### config.mk
export PLATFORM = ihp-sg13g2
export DESIGN_NAME = pipeline_stage_elastic
export DESIGN_NICKNAME = d
export VERILOG_FILES = /design/src/rtl/pipeline_stage_elastic.sv
export SDC_FILE = /design/constraint.sdc
export NUM_CORES = 1
export LEC_CHECK = 0
export BUFFER_PORTS_ARGS = -buffer_cell sg13g2_buf_1
export CORE_MARGIN = 24
export CORE_UTILIZATION = 51
export CTS_BUF_LIST = sg13g2_buf_2
export CTS_CLUSTER_SIZE = 7
export DETAILED_ROUTE_END_ITERATION = 16
export HOLD_SLACK_MARGIN = 0.12
export MAX_ROUTING_LAYER = Metal4
export PLACE_DENSITY = 0.8
export SLEW_MARGIN = 0
export SYNTH_ARGS = -nofsm -noshare
export SYNTH_HDL_FRONTEND = slang
export SYNTH_SLANG_ARGS = --single-unit
export TNS_END_PERCENT = 5
### constraint.sdc
create_clock -name CLK -period 1.2 [get_ports CLK]
set_clock_uncertainty 0.15 [all_clocks]
set_input_delay 0.06 -clock CLK [delete_from_list [all_inputs] [get_ports CLK]]
set_output_delay 0.06 -clock CLK [all_outputs]
set_load 0.01 [all_outputs]
### src/rtl/pipeline_stage_elastic.sv
// Elastic inter-stage register slice: valid/ready handshake with a 2-entry skid buffer.
// Optional perf counters (stall_cnt/bubble_cnt) enabled by defining PIPE_STAGE_PERF_EN.
module pipeline_stage_elastic #(
    parameter int unsigned WIDTH          = 32,
    parameter bit          CLEAR_ON_FLUSH = 1'b1,
    parameter int unsigned CNT_WIDTH      = 16
) (
    input  logic                 CLK,
    input  logic                 RESETn,
    input  logic                 FLUSH,
    input  logic                 in_valid,
    output logic                 in_ready,
    input  logic [WIDTH-1:0]     in_data,
    output logic                 out_valid,
    input  logic                 out_ready,
    output logic [WIDTH-1:0]     out_data
`ifdef PIPE_STAGE_PERF_EN
    ,
    output logic [CNT_WIDTH-1:0] stall_cnt,
    output logic [CNT_WIDTH-1:0] bubble_cnt
`endif
);

    // State encoding is {skid_valid, out_valid}; 2'b10 cannot be reached.
    localparam logic [1:0] EMPTY = 2'b00;
    localparam logic [1:0] ONE   = 2'b01;
    localparam logic [1:0] FULL  = 2'b11;

    if (WIDTH == 0) begin : g_width_chk
        $error("pipeline_stage_elastic: WIDTH must be >= 1");
    end
    if (CNT_WIDTH == 0) begin : g_cnt_width_chk
        $error("pipeline_stage_elastic: CNT_WIDTH must be >= 1");
    end

    logic [1:0]       state_q;
    logic [1:0]       state_d;
    logic             in_ready_q;
    logic [WIDTH-1:0] out_data_q;
    logic [WIDTH-1:0] skid_data_q;

    logic accept_c;
    logic drain_c;
    logic load_main_in_c;
    logic load_main_skid_c;
    logic load_skid_c;
    logic clear_data_c;

    assign accept_c = in_valid & in_ready_q;
    assign drain_c  = state_q[0] & out_ready;

    // State register; in_ready is registered from the next skid occupancy.
    always_ff @(posedge CLK or negedge RESETn) begin
        if (!RESETn) begin
            state_q    <= EMPTY;
            in_ready_q <= 1'b1;
        end else begin
            state_q    <= state_d;
            in_ready_q <= ~state_d[1];
        end
    end

    // Next-state and data-path load selects.
    always_comb begin
        state_d          = state_q;
        load_main_in_c   = 1'b0;
        load_main_skid_c = 1'b0;
        load_skid_c      = 1'b0;
        clear_data_c     = 1'b0;
        case (state_q)
            EMPTY: begin
                if (accept_c) begin
                    state_d        = ONE;
                    load_main_in_c = 1'b1;
                end
            end
            ONE: begin
                if (accept_c && drain_c) begin
                    load_main_in_c = 1'b1;
                end else if (accept_c) begin
                    state_d     = FULL;
                    load_skid_c = 1'b1;
                end else if (drain_c) begin
                    state_d = EMPTY;
                end
            end
            FULL: begin
                if (drain_c) begin
                    state_d          = ONE;
                    load_main_skid_c = 1'b1;
                end
            end
            default: state_d = EMPTY;
        endcase
        // Flush overrides everything, including a same-cycle accept.
        if (FLUSH) begin
            state_d          = EMPTY;
            load_main_in_c   = 1'b0;
            load_main_skid_c = 1'b0;
            load_skid_c      = 1'b0;
            clear_data_c     = CLEAR_ON_FLUSH;
        end
    end

    // Main data register: loads only on transfer, so it holds under back-pressure.
    always_ff @(posedge CLK or negedge RESETn) begin
        if (!RESETn) begin
            out_data_q <= '0;
        end else if (clear_data_c) begin
            out_data_q <= '0;
        end else if (load_main_in_c) begin
            out_data_q <= in_data;
        end else if (load_main_skid_c) begin
            out_data_q <= skid_data_q;
        end
    end

    always_ff @(posedge CLK or negedge RESETn) begin
        if (!RESETn) begin
            skid_data_q <= '0;
        end else if (clear_data_c) begin
            skid_data_q <= '0;
        end else if (load_skid_c) begin
            skid_data_q <= in_data;
        end
    end

    assign in_ready  = in_ready_q;
    assign out_valid = state_q[0];
    assign out_data  = out_data_q;

`ifdef PIPE_STAGE_PERF_EN
    logic [CNT_WIDTH-1:0] stall_cnt_q;
    logic [CNT_WIDTH-1:0] bubble_cnt_q;

    // Saturating perf counters; FLUSH intentionally leaves them alone.
    always_ff @(posedge CLK or negedge RESETn) begin
        if (!RESETn) begin
            stall_cnt_q  <= '0;
            bubble_cnt_q <= '0;
        end else begin
            if (state_q[0] && !out_ready && (stall_cnt_q != '1)) begin
                stall_cnt_q <= stall_cnt_q + CNT_WIDTH'(1);
            end
            if (!state_q[0] && (bubble_cnt_q != '1)) begin
                bubble_cnt_q <= bubble_cnt_q + CNT_WIDTH'(1);
            end
        end
    end

    assign stall_cnt  = stall_cnt_q;
    assign bubble_cnt = bubble_cnt_q;
`endif

endmodule

======== Word-level counts from Yosys, hierarchy flattened ========
Cells that the tools add are included.
Widths: inputs -> output; s select.
operators by class
  eq/ne operators ......................... 6
  multiplexer cells ....................... 23
  bitwise gates (word level) .............. 3
  reductions and logical operators ........ 5
operators by type and width
  operator            count
  $mux 32             5
  $mux 2              6
  $mux 1              10
  $ne 3x3->1 const B  3
  $pmux 2 s3          1
  $ne 4x4->1 const B  1
  $reduce_and 4->1    1
  $reduce_bool 3->1   1
  $and 1x1->1         2
  $eq 2x1->1 const B  1
  $eq 2x2->1 const B  1
  $logic_not 2->1     1
  $pmux 1 s2          1
  $reduce_bool 2->1   1
  $logic_and 1x1->1   1
  $not 1->1           1
word-level totals
  flip-flop bits (word level) ............. 67
  output and inout bits ................... 34
  word-level logic and storage cells ...... 42

======== Longest topological paths before layout ========
Gate-level depths: netlist of the first run.
  depth after elaboration ................. 7
  mapped depth ............................ 7
  depth with buffers taken out ............ 4

======== Least setup slack after synthesis of the first run ========
Ideal clock, no wire load.
  path type ............................... register to register
  start ................................... reg in_ready_q, in the netlist in_ready
  end ..................................... reg out_data_q[23], in the netlist out_data[23]
  library setup time ...................... 139 ps
  arrival time ............................ 878 ps
  path slack .............................. 33 ps
  stages on the path, launching flop included .. 7
  buffers on the path ..................... 2
  path through ............................ dfrbpq_1 -> nand2b_1 -> buf_4 -> nor3_2 -> buf_8 -> a221oi_1 -> a221oi_1
between the ends
  longest elaborated chain between the ends .. 7
  elaborated cells on any way between the ends .. 9
  classes of those cells .................. mux (6); bitwise (1); reduce/logical (2)
ends and longest elaborated chain
  what                    RTL line  RTL
  from (decl)             38        logic in_ready_q;
  from (signal assigned)  59        in_ready_q <= ~state_d[1];
  $and 1x1->1 (*)         49        assign accept_c = in_valid & in_ready_q;
  $logic_and 1x1->1       78        if (accept_c && drain_c) begin
  $mux 1                  78
  $pmux 1 s2 (*)          70        case (state_q)
  $mux 1 (*)              96        if (FLUSH) begin
  $mux 32                 111       end else if (load_main_in_c) begin
  $mux 32                 109       end else if (clear_data_c) begin
  to (signal assigned)    112       out_data_q <= in_data;
  to (signal assigned)    114       out_data_q <= skid_data_q;
  to (decl)               39        logic [WIDTH-1:0] out_data_q;
Mark *: on every way between the ends. The rest lies on a longest branch, timed or not.
A chain may end at the register's enable or synchronous reset.

======== Worst setup path in the final report of the first run ========
  start ................................... reg in_ready_q, in the netlist in_ready
  end ..................................... reg out_data_q[20], in the netlist out_data[20]
The elaborated chain is that of the path after synthesis.

==> results of run 1 <==
[cells in the mapped netlist (all sizes together)]
cell type | instances | area share
nor3 | 3 | 0.0071
a21oi | 32 | 0.050
dfrbpq | 67 | 0.56
nand3 | 2 | 0.0031
nor2b | 2 | 0.0031
nand2b | 2 | 0.0031
or2 | 1 | 0.0015
nand2 | 97 | 0.12
inv | 34 | 0.032
nor2 | 2 | 0.0025
a22oi | 1 | 0.0019
buf | 36 | 0.055
a221oi | 64 | 0.16
o21ai | 1 | 0.0015
[cells in the final DEF (no fill, tap or decap)]
cell | netlist | layout
dfrbpq_2 | 0 | 3
a221oi_1 | 64 | 64
nand2b_2 | 0 | 2
buf_1 | 28 | 96
dfrbpq_1 | 67 | 64
inv_1 | 33 | 46
inv_4 | 0 | 1
buf_16 | 0 | 1
nor2_1 | 2 | 2
nand2_2 | 0 | 1
o21ai_1 | 1 | 1
dlygate4sd3_1 | 0 | 53
nor2b_2 | 0 | 1
nand3_1 | 2 | 2
buf_2 | 4 | 41
or2_1 | 1 | 1
nor3_1 | 1 | 1
nor2b_1 | 2 | 1
a22oi_1 | 1 | 1
nand2_1 | 97 | 96
a21oi_1 | 32 | 32
buf_4 | 1 | 10
buf_8 | 3 | 12
nor3_2 | 2 | 2
[layout make-up]
type / instances / area share
sequential: 67 / 0.409
timing repair buffer: 196 / 0.280
multi-input combinational: 207 / 0.259
inverter: 34 / 0.0237
clock buffer: 17 / 0.0192
clock inverter: 13 / 0.00880
[per-stage QoR]
stage	TNS [ps]	power [mW]	setup slack, ps	cells
after detailed placement	-106	3.71	-19.6	446
final	-35.1	4.68	-20.1	534
after floorplan	0	3.46	32.9	344
after global routing	-2530	4.84	-101	534
after global placement	0	3.69	26.0	446
after CTS	-34.4	4.59	-11.9	518
[per-layer routing]
metal   share of wire  global-route usage
Metal2           0.50               0.222
Metal3           0.41               0.121
Metal4          0.085             0.00549
Metal5              0                   -
[final timing paths]
kind                       depth (start not counted)                     endpoint                        start  slack, ps
setup reg to reg                                   6     out_data[20]$_DFFE_PN0P_           in_ready$_DFF_PN1_        -20
hold / removal                                     4  skid_data_q[25]$_DFFE_PN0P_                  in_data[25]        140
max in group asynchronous                          4     out_data[20]$_DFFE_PN0P_                       RESETn        340
hold reg to reg                                    2     out_data[22]$_DFFE_PN0P_  skid_data_q[22]$_DFFE_PN0P_        150
min in group asynchronous                          2       state_q[0]$_DFFE_PN0P_                       RESETn        250
setup / recovery                                   6     out_data[20]$_DFFE_PN0P_           in_ready$_DFF_PN1_        -20
[worst min-delay path, stage by stage]
cell and delay [ps]:
dlygate4sd3_1 360, buf_1 80, nand2_1 40, a21oi_1 50
[power breakdown]
group	switching, mW	total, mW	internal (mW)
Combinational	0.315	0.638	0.323
Clock	0.550	0.858	0.308
Sequential	0.0402	3.18	3.14
[state kept, by name (all words and copies together), names as in the netlist]
register	count
state_q	2
in_ready	1
skid_data_q	32
out_data	32
[repair_timing]
| item | 4_1_cts | 5_1_grt |
|---|---|---|
| hold endpoints to repair | 77 | 13 |
| hold buffers | 40 | 13 |
| endpoints found under the setup margin | 29 | 63 |
| setup buffers | 2 | 4 |
| pin swaps | 3 | 14 |
| gates resized for setup | 6 | 27 |
[logic make-up (layout without fill, tap and decap cells)]
family / count (synthesis) / count (layout) / synth area share
simple gates: 109 / 109 / 0.141
compound gates: 98 / 98 / 0.212
buf+inv: 70 / 260 / 0.0874
flops: 67 / 67 / 0.560
==> summary.txt, run 1 <==
Synthesis
  – Sequential fraction of the synthesis area: 0.560
  – Syn nets: 381
  – Synthesized area per cell: 17.0 um2
  – Synthesized flop and latch total: 67
  – Synth Cell Area: 5860 um2
  – Synth warn: 1
  – Post-synth cell types: 19
  – Cells after synthesis: 344

Clock tree
  – CTS clk-pin slew, worst paths: 60 ps
  – Sink Count: 67
  – Longest Clk Path Bufs: 2
  – Root buffer selected by CTS: buf_2
  – H-tree depth reported by CTS: 4
  – Clock Latency Late Sink: 340 ps
  – Inserted Clock Buffers: 17
  – CTS tree: done

STA
  – Relative slew slack: 0.914
  – Min setup slack post-route: -20.1 ps
  – Hold slack: 139 ps
  – Pins over their fanout limit: 1
  – Max Clk Rate: 0.820 GHz
  – Final setup viols: 4
  – Least-Margin Pin Slew: 215 ps
  – Final Max Slew Viols: 0
  – Final worst path period need: 1220 ps
  – Final Hold Viols: 0
  – Period utilization: 1.02
  – RSZ-0062 raised after global routing: true

Critical path
  – Crit-path slowest cell: dfrbpq_2
  – Critical path endpoint category: register
  – Delay-heaviest family, CP: compound AO/OA/AOI/OAI gates
  – Critical Path RT: 1240 ps
  – CP dominant cell by count: a221oi_1
  – Arrival time worst endpoint: 1260 ps
  – WS Path Type: register to register
  – CP cell instances: nand2b_2 > nor3_2 > buf_4 > buf_8 > a221oi_1 > a221oi_1
  – Max Fanout on Critical Path: 8
  – Buf/Inv on CP: 2
  – Peak per-stage delay on the critical path: 200 ps
  – Startpoint types: register

Detailed routing
  – Metal2 WL: 7.65 mm
  – Post-route DRC: 0
  – DR WL Metal4: 1.29 mm
  – Vias: 3,540
  – Wirelength per Cell: 28.4 um
  – Initial DRC count: 309
  – Antenna Nets Post-Route: 0
  – Metal3 Wirelength: 6.23 mm
  – WL final: 15.2 mm
  – Drt pass-1 iters: 6
  – DR vias/cell: 6.63

Power and ir drop
  – Peak VDD IR: 8.03 mV
  – Lkg Pwr: 251 nW
  – P per Cell Area: 582 nW/um2

GRT
  – Vias in the first global route: 3,401
  – GRT Overall Usage: 0.117
  – GR Overflow Total: 0
  – Initial antenna violation count: 0
  – Largest net degree at the start of global routing: 17
  – First-pass GRT wire length: 22.7 mm

Floorplan
  – Die area: 24,100 um2
  – Initial Util: 0.536
  – Row cnt: 27
  – Chip Height: 155 um
  – Die X: 155 um
  – # IOs: 71
  – Tapcells: 0
  – Core Footprint: 10,900 um2

Status
  – Status: complete, but fails checks
  – Failing checks: max-fanout violations, negative setup slack

Place
  – IO Port Bufs: 70
  – Placer Congestion: 0.620
  – Sum of net half-perimeters after detailed placement: 10.3 mm
  – Placed cell area: 6740 um2

Cells and area
  – Multi-input logic area: 2080 um2
  – Final non-filler cell area: 8040 um2
  – Antenna cells: 0
  – Layout cell share with drive strength beyond 1: 0.139
  – P&R area growth vs syn: 37.2%
  – Final #Nets: 560
  – FILL cells: 425
  – Seq. cell area: 3290 um2
  – Post-Route Utilization: 0.736

Flow run
  – Max-Cap Viols: 0

Min path
  – Hold WC Path Type: input port to register
Note: power is estimated with default switching activity, not from simulation.
==> inputs of run 2 (changes only) <==
- CORE_ASPECT_RATIO: unset -> 0.6
==> run 2 against run 1 <==
  * Total power is 0.49% lower
  * Fmax decreased by 5.5%
  * Largest cell class unchanged
  * The flow still finishes with violations (max-fanout violations, negative setup slack)
  * Global-route usage shrank 0.30 points
  * Flip-flop and latch count did not move
==> summary.txt, run 2 (same netlist as run 1, synthesis figures left out) <==
Status
  – Status: complete, but fails checks (unchanged)
  – Failing checks: max-fanout violations, negative setup slack (unchanged)

Floorplan
  – Row cnt: 21 (was 27)
  – Initial Util: 0.534 (was 0.536)
  – Tapcells: 0 (unchanged)
  – # IOs: 71 (unchanged)
  – Chip Height: 131 um (was 155 um)
  – Die area: 24,400 um2 (was 24,100 um2)
  – Core Footprint: 11,000 um2 (was 10,900 um2)
  – Die X: 186 um (was 155 um)

STA
  – Final Max Slew Viols: 0 (unchanged)
  – RSZ-0062 raised after global routing: true (unchanged)
  – Final worst path period need: 1290 ps (was 1220 ps)
  – Hold slack: 2.60 ps (was 139 ps)
  – Final setup viols: 52 (was 4)
  – Pins over their fanout limit: 1 (unchanged)
  – Setup TNS: -1640 ps (was -35.1 ps)
  – Relative slew slack: 0.906 (was 0.914)
  – Period utilization: 1.08 (was 1.02)
  – Max Clk Rate: 0.774 GHz (was 0.820 GHz)
  – Min setup slack post-route: -91.8 ps (was -20.1 ps)
  – Least-Margin Pin Slew: 236 ps (was 215 ps)
  – Final Hold Viols: 0 (unchanged)

Clock tree
  – CTS tree: done (unchanged)
  – H-tree depth reported by CTS: 4 (unchanged)
  – Clock Latency Late Sink: 330 ps (was 340 ps)
  – Longest Clk Path Bufs: 2 (unchanged)
  – Root buffer selected by CTS: buf_2 (unchanged)
  – Sink Count: 67 (unchanged)
  – Inserted Clock Buffers: 17 (unchanged)
  – CTS clk-pin slew, worst paths: 70 ps (was 60 ps)

GRT
  – Initial antenna violation count: 0 (unchanged)
  – Largest net degree at the start of global routing: 17 (unchanged)
  – GR Overflow Total: 0 (unchanged)
  – Vias in the first global route: 3,490 (was 3,401)
  – GRT Overall Usage: 0.114 (was 0.117)
  – First-pass GRT wire length: 23.2 mm (was 22.7 mm)

Detailed routing
  – Wirelength per Cell: 28.1 um (was 28.4 um)
  – Antenna Nets Post-Route: 0 (unchanged)
  – Vias: 3,388 (was 3,540)
  – Post-route DRC: 0 (unchanged)
  – Initial DRC count: 256 (was 309)
  – Drt pass-1 iters: 5 (was 6)
  – DR vias/cell: 6.32 (was 6.63)
  – WL final: 15.1 mm (was 15.2 mm)

Power and ir drop
  – Power share of the sequential group: 0.683 (was 0.680)
  – P per Cell Area: 584 nW/um2 (was 582 nW/um2)
  – Switching power: 898 uW (was 905 uW)
  – Lkg Pwr: 243 nW (was 251 nW)
  – Clock network power share: 0.183 (about the same)
  – Comb power frac: 0.134 (was 0.136)
  – Sw frac: 0.193 (was 0.194)
  – P_int: 3.76 mW (was 3.77 mW)
  – Peak VDD IR: 14.6 mV (was 8.03 mV)

Cells and area
  – Final #Nets: 562 (was 560)
  – P&R area growth vs syn: 35.9% (was 37.2%)
  – Post-route insts no fill: 536 (was 534)
  – Antenna cells: 0 (unchanged)
  – Commonest non-fill, non-tap cell in the layout: buf_1
  – Layout cell share with drive strength beyond 1: 0.134 (was 0.139)
  – Final non-filler cell area: 7960 um2 (was 8040 um2)
  – Post-Route Utilization: 0.726 (was 0.736)
  – Most frequent cells in the layout: 109 x buf_1, 97 x nand2_1, 64 x a221oi_1, 64 x dfrbpq_1, 46 x inv_1 (was 96 x nand2_1, 96 x buf_1, 64 x a221oi_1, 64 x dfrbpq_1, 53 x dlygate4sd3_1)

Place
  – Placed cell area: 6760 um2 (was 6740 um2)
  – IO Port Bufs: 70 (unchanged)
  – Placer Congestion: 0.617 (was 0.620)
  – Placed cells: 450 (was 446)
  – Sum of net half-perimeters after detailed placement: 10.9 mm (was 10.3 mm)

Critical path
  – Max Fanout on Critical Path: 8 (unchanged)
  – Arrival time worst endpoint: 1320 ps (was 1260 ps)
  – Critical Path RT: 1230 ps (was 1240 ps)
  – Startpoint types: register (unchanged)
  – WS Path Type: register to register (unchanged)
  – Critical path endpoint category: register (unchanged)

Flow run
  – Max-Cap Viols: 0 (unchanged)

Min path
  – Hold WC Path Type: input port to register (unchanged)
run 2: layer usage:
metal   GRT usage  up-vias  routed length, um
Metal5          -        -                  0
Metal4    0.00235        0                807
Metal3      0.140      161               7050
Metal2      0.192     1581               7220
Metal1          -     1646                  -
run 2: path summary, 6_finish.rpt:
kind	from	to	slack, ps	depth (start not counted)
hold reg to reg	skid_data_q[24]$_DFFE_PN0P_	skid_data_q[24]$_DFFE_PN0P_	150	2
setup / recovery	in_ready$_DFF_PN1_	out_data[5]$_DFFE_PN0P_	-90	6
setup reg to reg	in_ready$_DFF_PN1_	out_data[5]$_DFFE_PN0P_	-90	6
hold / removal	in_valid	state_q[0]$_DFFE_PN0P_	3	5
max in group asynchronous	RESETn	out_data[21]$_DFFE_PN0P_	340	3
min in group asynchronous	RESETn	out_data[9]$_DFFE_PN0P_	360	3
run 2: area by class of cell:
cell class / instances / area (um2)
Clock buffer: 17 / 154
Clock inverter: 13 / 70.8
Fill cell: 498 / 3010
Inverter: 34 / 191
Multi-Input combinational cell: 207 / 2080
Sequential cell: 67 / 3290
Timing Repair Buffer: 198 / 2180
run 2: what timing repair did:
action / in CTS / in global routing
pin swaps: 27 / 10
resized for setup: 25 / 11
hold endpoints to repair: 83 / 32
hold buffers: 36 / 7
setup buffers: 9 / 4
endpoints found under the setup margin: 60 / 66
run 2: per-stage QoR:
stage / worst slack [ps] / power (mW)
global route: -168 / 4.81
CTS: -50.8 / 4.62
finish: -91.8 / 4.65
detailed placement: -382 / 3.72
floorplan: 32.9 / 3.46
global placement: -40.9 / 3.70
run 2: worst max-delay path: stages, from the launching register on:
cell	delay, ps
dfrbpq_2	200
nand2b_2	120
nor3_2	190
buf_2	140
buf_8	80
a221oi_1	90
a221oi_1	170
run 2: power groups by stage:
| stage | Combinational (mW) | Sequential, mW | Clock (mW) |
|---|---|---|---|
| 3_5_place_dp | 0.486 | 3.23 | 0 |
| 4_1_cts | 0.591 | 3.18 | 0.853 |
| 3_3_place_gp | 0.474 | 3.23 | 0 |
| 2_1_floorplan | 0.219 | 3.24 | 0 |
| 5_1_grt | 0.678 | 3.18 | 0.954 |
| 6_report | 0.623 | 3.18 | 0.851 |
==> inputs of run 3 (changes only) <==
- CORE_UTILIZATION: 51 -> 61
- PLACE_DENSITY: 0.8 -> 0.89
- clock period: 1.2 -> 1.6 ns (I/O delays scaled with it)
==> run 3 against run 2 <==
  * The run ends with max-fanout violations unresolved
  * Wire length rose by 1.5%
  * Sequential power decreased by 25%
  * Design area is 5.0% lower
  * Largest power group unchanged
  * Highest routed layer unchanged
  * Non-clock buffer count shrank 12
==> summary.txt, run 3 (same netlist as run 1, synthesis figures left out) <==
STA
  – Max Clk Rate: 0.640 GHz (was 0.774 GHz)
  – Relative slew slack: 0.828 (was 0.906)
  – Final Hold Viols: 0 (unchanged)
  – Period utilization: 0.976 (was 1.08)
  – Least-Margin Pin Slew: 431 ps (was 236 ps)
  – Final setup viols: 0 (was 52)
  – Final Max Slew Viols: 0 (unchanged)
  – Pins over their fanout limit: 1 (unchanged)
  – Final worst path period need: 1560 ps (was 1290 ps)
  – Hold slack: 147 ps (was 2.60 ps)

Power and ir drop
  – P per Cell Area: 455 nW/um2 (was 584 nW/um2)
  – Lkg Pwr: 154 nW (was 243 nW)
  – Power share of the sequential group: 0.693 (was 0.683)
  – Peak VDD IR: 6.93 mV (was 14.6 mV)
  – Comb power frac: 0.119 (was 0.134)
  – Sw frac: 0.197 (was 0.193)
  – P_int: 2.76 mW (was 3.76 mW)
  – Final Power: 3.44 mW (was 4.65 mW)
  – Switching power: 677 uW (was 898 uW)
  – Clock network power share: 0.188 (was 0.183)

Floorplan
  – Initial Util: 0.646 (was 0.534)
  – Die X: 175 um (was 186 um)
  – Row cnt: 19 (was 21)
  – # IOs: 71 (unchanged)
  – Chip Height: 124 um (was 131 um)
  – Die area: 21,600 um2 (was 24,400 um2)
  – Tapcells: 0 (unchanged)
  – Core Footprint: 9070 um2 (was 11,000 um2)

Clock tree
  – Root buffer selected by CTS: buf_2 (unchanged)
  – CTS tree: done (unchanged)
  – CTS clk-pin slew, worst paths: 70 ps (about the same)
  – Longest Clk Path Bufs: 2 (unchanged)
  – Clock Latency Late Sink: 340 ps (was 330 ps)
  – H-tree depth reported by CTS: 4 (unchanged)
  – Inserted Clock Buffers: 17 (unchanged)
  – Sink Count: 67 (unchanged)

GRT
  – GRT Overall Usage: 0.129 (was 0.114)
  – Largest net degree at the start of global routing: 17 (unchanged)
  – First-pass GRT wire length: 23.4 mm (was 23.2 mm)
  – Initial antenna violation count: 0 (unchanged)
  – GR Overflow Total: 0 (unchanged)
  – Vias in the first global route: 3,476 (was 3,490)

Cells and area
  – Most frequent cells in the layout: 129 x buf_1, 97 x nand2_1, 67 x dfrbpq_1 (was 109 x buf_1, 97 x nand2_1, 64 x a221oi_1, 64 x dfrbpq_1, 46 x inv_1)
  – Post-Route Utilization: 0.834 (was 0.726)
  – Layout cell share with drive strength beyond 1: 0.0611 (was 0.134)
  – Post-route insts no fill: 524 (was 536)
  – Commonest non-fill, non-tap cell in the layout: buf_1 (unchanged)
  – P&R area growth vs syn: 29.2% (was 35.9%)
  – Final #Nets: 550 (was 562)
  – FILL cells: 285 (was 498)
  – Seq. cell area: 3280 um2 (was 3290 um2)
  – Multi-input logic area: 2070 um2 (was 2080 um2)
  – Antenna cells: 0 (unchanged)

Place
  – Sum of net half-perimeters after detailed placement: 10.3 mm (was 10.9 mm)
  – Placer Congestion: 0.627 (was 0.617)
  – IO Port Bufs: 70 (unchanged)
  – Placed cells: 444 (was 450)

Critical path
  – Startpoint types: register (unchanged)
  – Critical Path RT: 1670 ps (was 1230 ps)
  – Buf/Inv on CP: 2 (unchanged)
  – Crit-path slowest cell: dlygate4sd3_1 (was dfrbpq_2)
  – Arrival time worst endpoint: 1630 ps (was 1320 ps)
  – Max Fanout on Critical Path: 4 (was 8)
  – Delay-heaviest family, CP: buffers and inverters (was simple AND/OR/NAND/NOR gates)
  – WS Path Type: register to register (unchanged)
  – R2R setup slack: 40 ps (was -90 ps)
  – Peak per-stage delay on the critical path: 410 ps (was 200 ps)
  – Critical path endpoint category: register (unchanged)
  – CP cell instances: nand2b_1 > nor3_2 > buf_2 > nand2_1 > dlygate4sd3_1 > a21oi_1 (was nand2b_2 > nor3_2 > buf_2 > buf_8 > a221oi_1 > a221oi_1)

Detailed routing
  – Post-route DRC: 0 (unchanged)
  – Vias: 3,464 (was 3,388)
  – Initial DRC count: 249 (was 256)
  – Wirelength per Cell: 29.2 um (was 28.1 um)
  – WL final: 15.3 mm (was 15.1 mm)
  – DR vias/cell: 6.61 (was 6.32)
  – Drt pass-1 iters: 5 (unchanged)
  – Antenna Nets Post-Route: 0 (unchanged)

Min path
  – Hold WC Path Type: input port to register (unchanged)

Flow run
  – Max-Cap Viols: 0 (unchanged)

Status
  – Status: complete, but fails checks (unchanged)
  – Failing checks: max-fanout violations (was max-fanout violations, negative setup slack)
==> run 3: cell count changes in the layout (fill, tap and decap cells not counted), sizes merged <==
cell | previous run | this run
buf | 172 | 157
dlygate4sd3 | 43 | 46
==> run 3: worst min-delay path: stages <==
cell           delay (ps)
dlygate4sd3_1         360
buf_1                  80
nand2_1                40
a21oi_1                50
==> run 3: area by class of cell <==
class / count / area share
Timing Repair Buffer: 186 / 0.238
Inverter: 34 / 0.0247
Sequential cell: 67 / 0.434
Clock inverter: 13 / 0.00935
Multi-Input combinational cell: 207 / 0.273
Clock buffer: 17 / 0.0204
==> run 3: through the flow <==
| step | area, um2 | setup WS (ps) | setup TNS (ps) |
|---|---|---|---|
| after CTS | 7440 | 16.3 | 0 |
| after floorplan | 5860 | 433 | 0 |
| after detailed placement | 6530 | 166 | 0 |
| final | 7560 | 38.6 | 0 |
| after global routing | 7560 | -20.5 | -42.4 |
| after global placement | 6530 | 231 | 0 |
==> run 3: power by group through the flow <==
stage	Combinational, mW	Clock (mW)	Sequential (mW)
floorplan	0.164	0	2.43
global placement	0.317	0	2.42
finish	0.410	0.647	2.38
global route	0.447	0.729	2.38
detailed placement	0.325	0	2.42
CTS	0.385	0.629	2.38
==> run 3: repair_timing <==
action,4_1_cts,5_1_grt
setup endpoints to repair,0,7
hold buffers,42,4
endpoints found under the hold margin,89,4
gates resized for setup,0,3
setup buffers,0,4
==> run 3: per-layer routing <==
metal | wire length (um) | vias to the layer above | GRT usage
Metal2 | 7360 | 1628 | 0.233
Metal3 | 6630 | 219 | 0.146
Metal4 | 1310 | 0 | 0.00430
Metal1 | - | 1617 | -
Metal5 | 0 | - | -
==> run 3: worst paths after layout <==
path,depth (start not counted),to,startpoint
max,6,skid_data_q[1]$_DFFE_PN0P_,in_ready$_DFF_PN1_
min,4,skid_data_q[8]$_DFFE_PN0P_,in_data[8]
max reg2reg,6,skid_data_q[1]$_DFFE_PN0P_,in_ready$_DFF_PN1_
min reg2reg,2,skid_data_q[12]$_DFFE_PN0P_,skid_data_q[12]$_DFFE_PN0P_
max in group asynchronous,4,out_data[27]$_DFFE_PN0P_,RESETn
min in group asynchronous,3,state_q[0]$_DFFE_PN0P_,RESETn
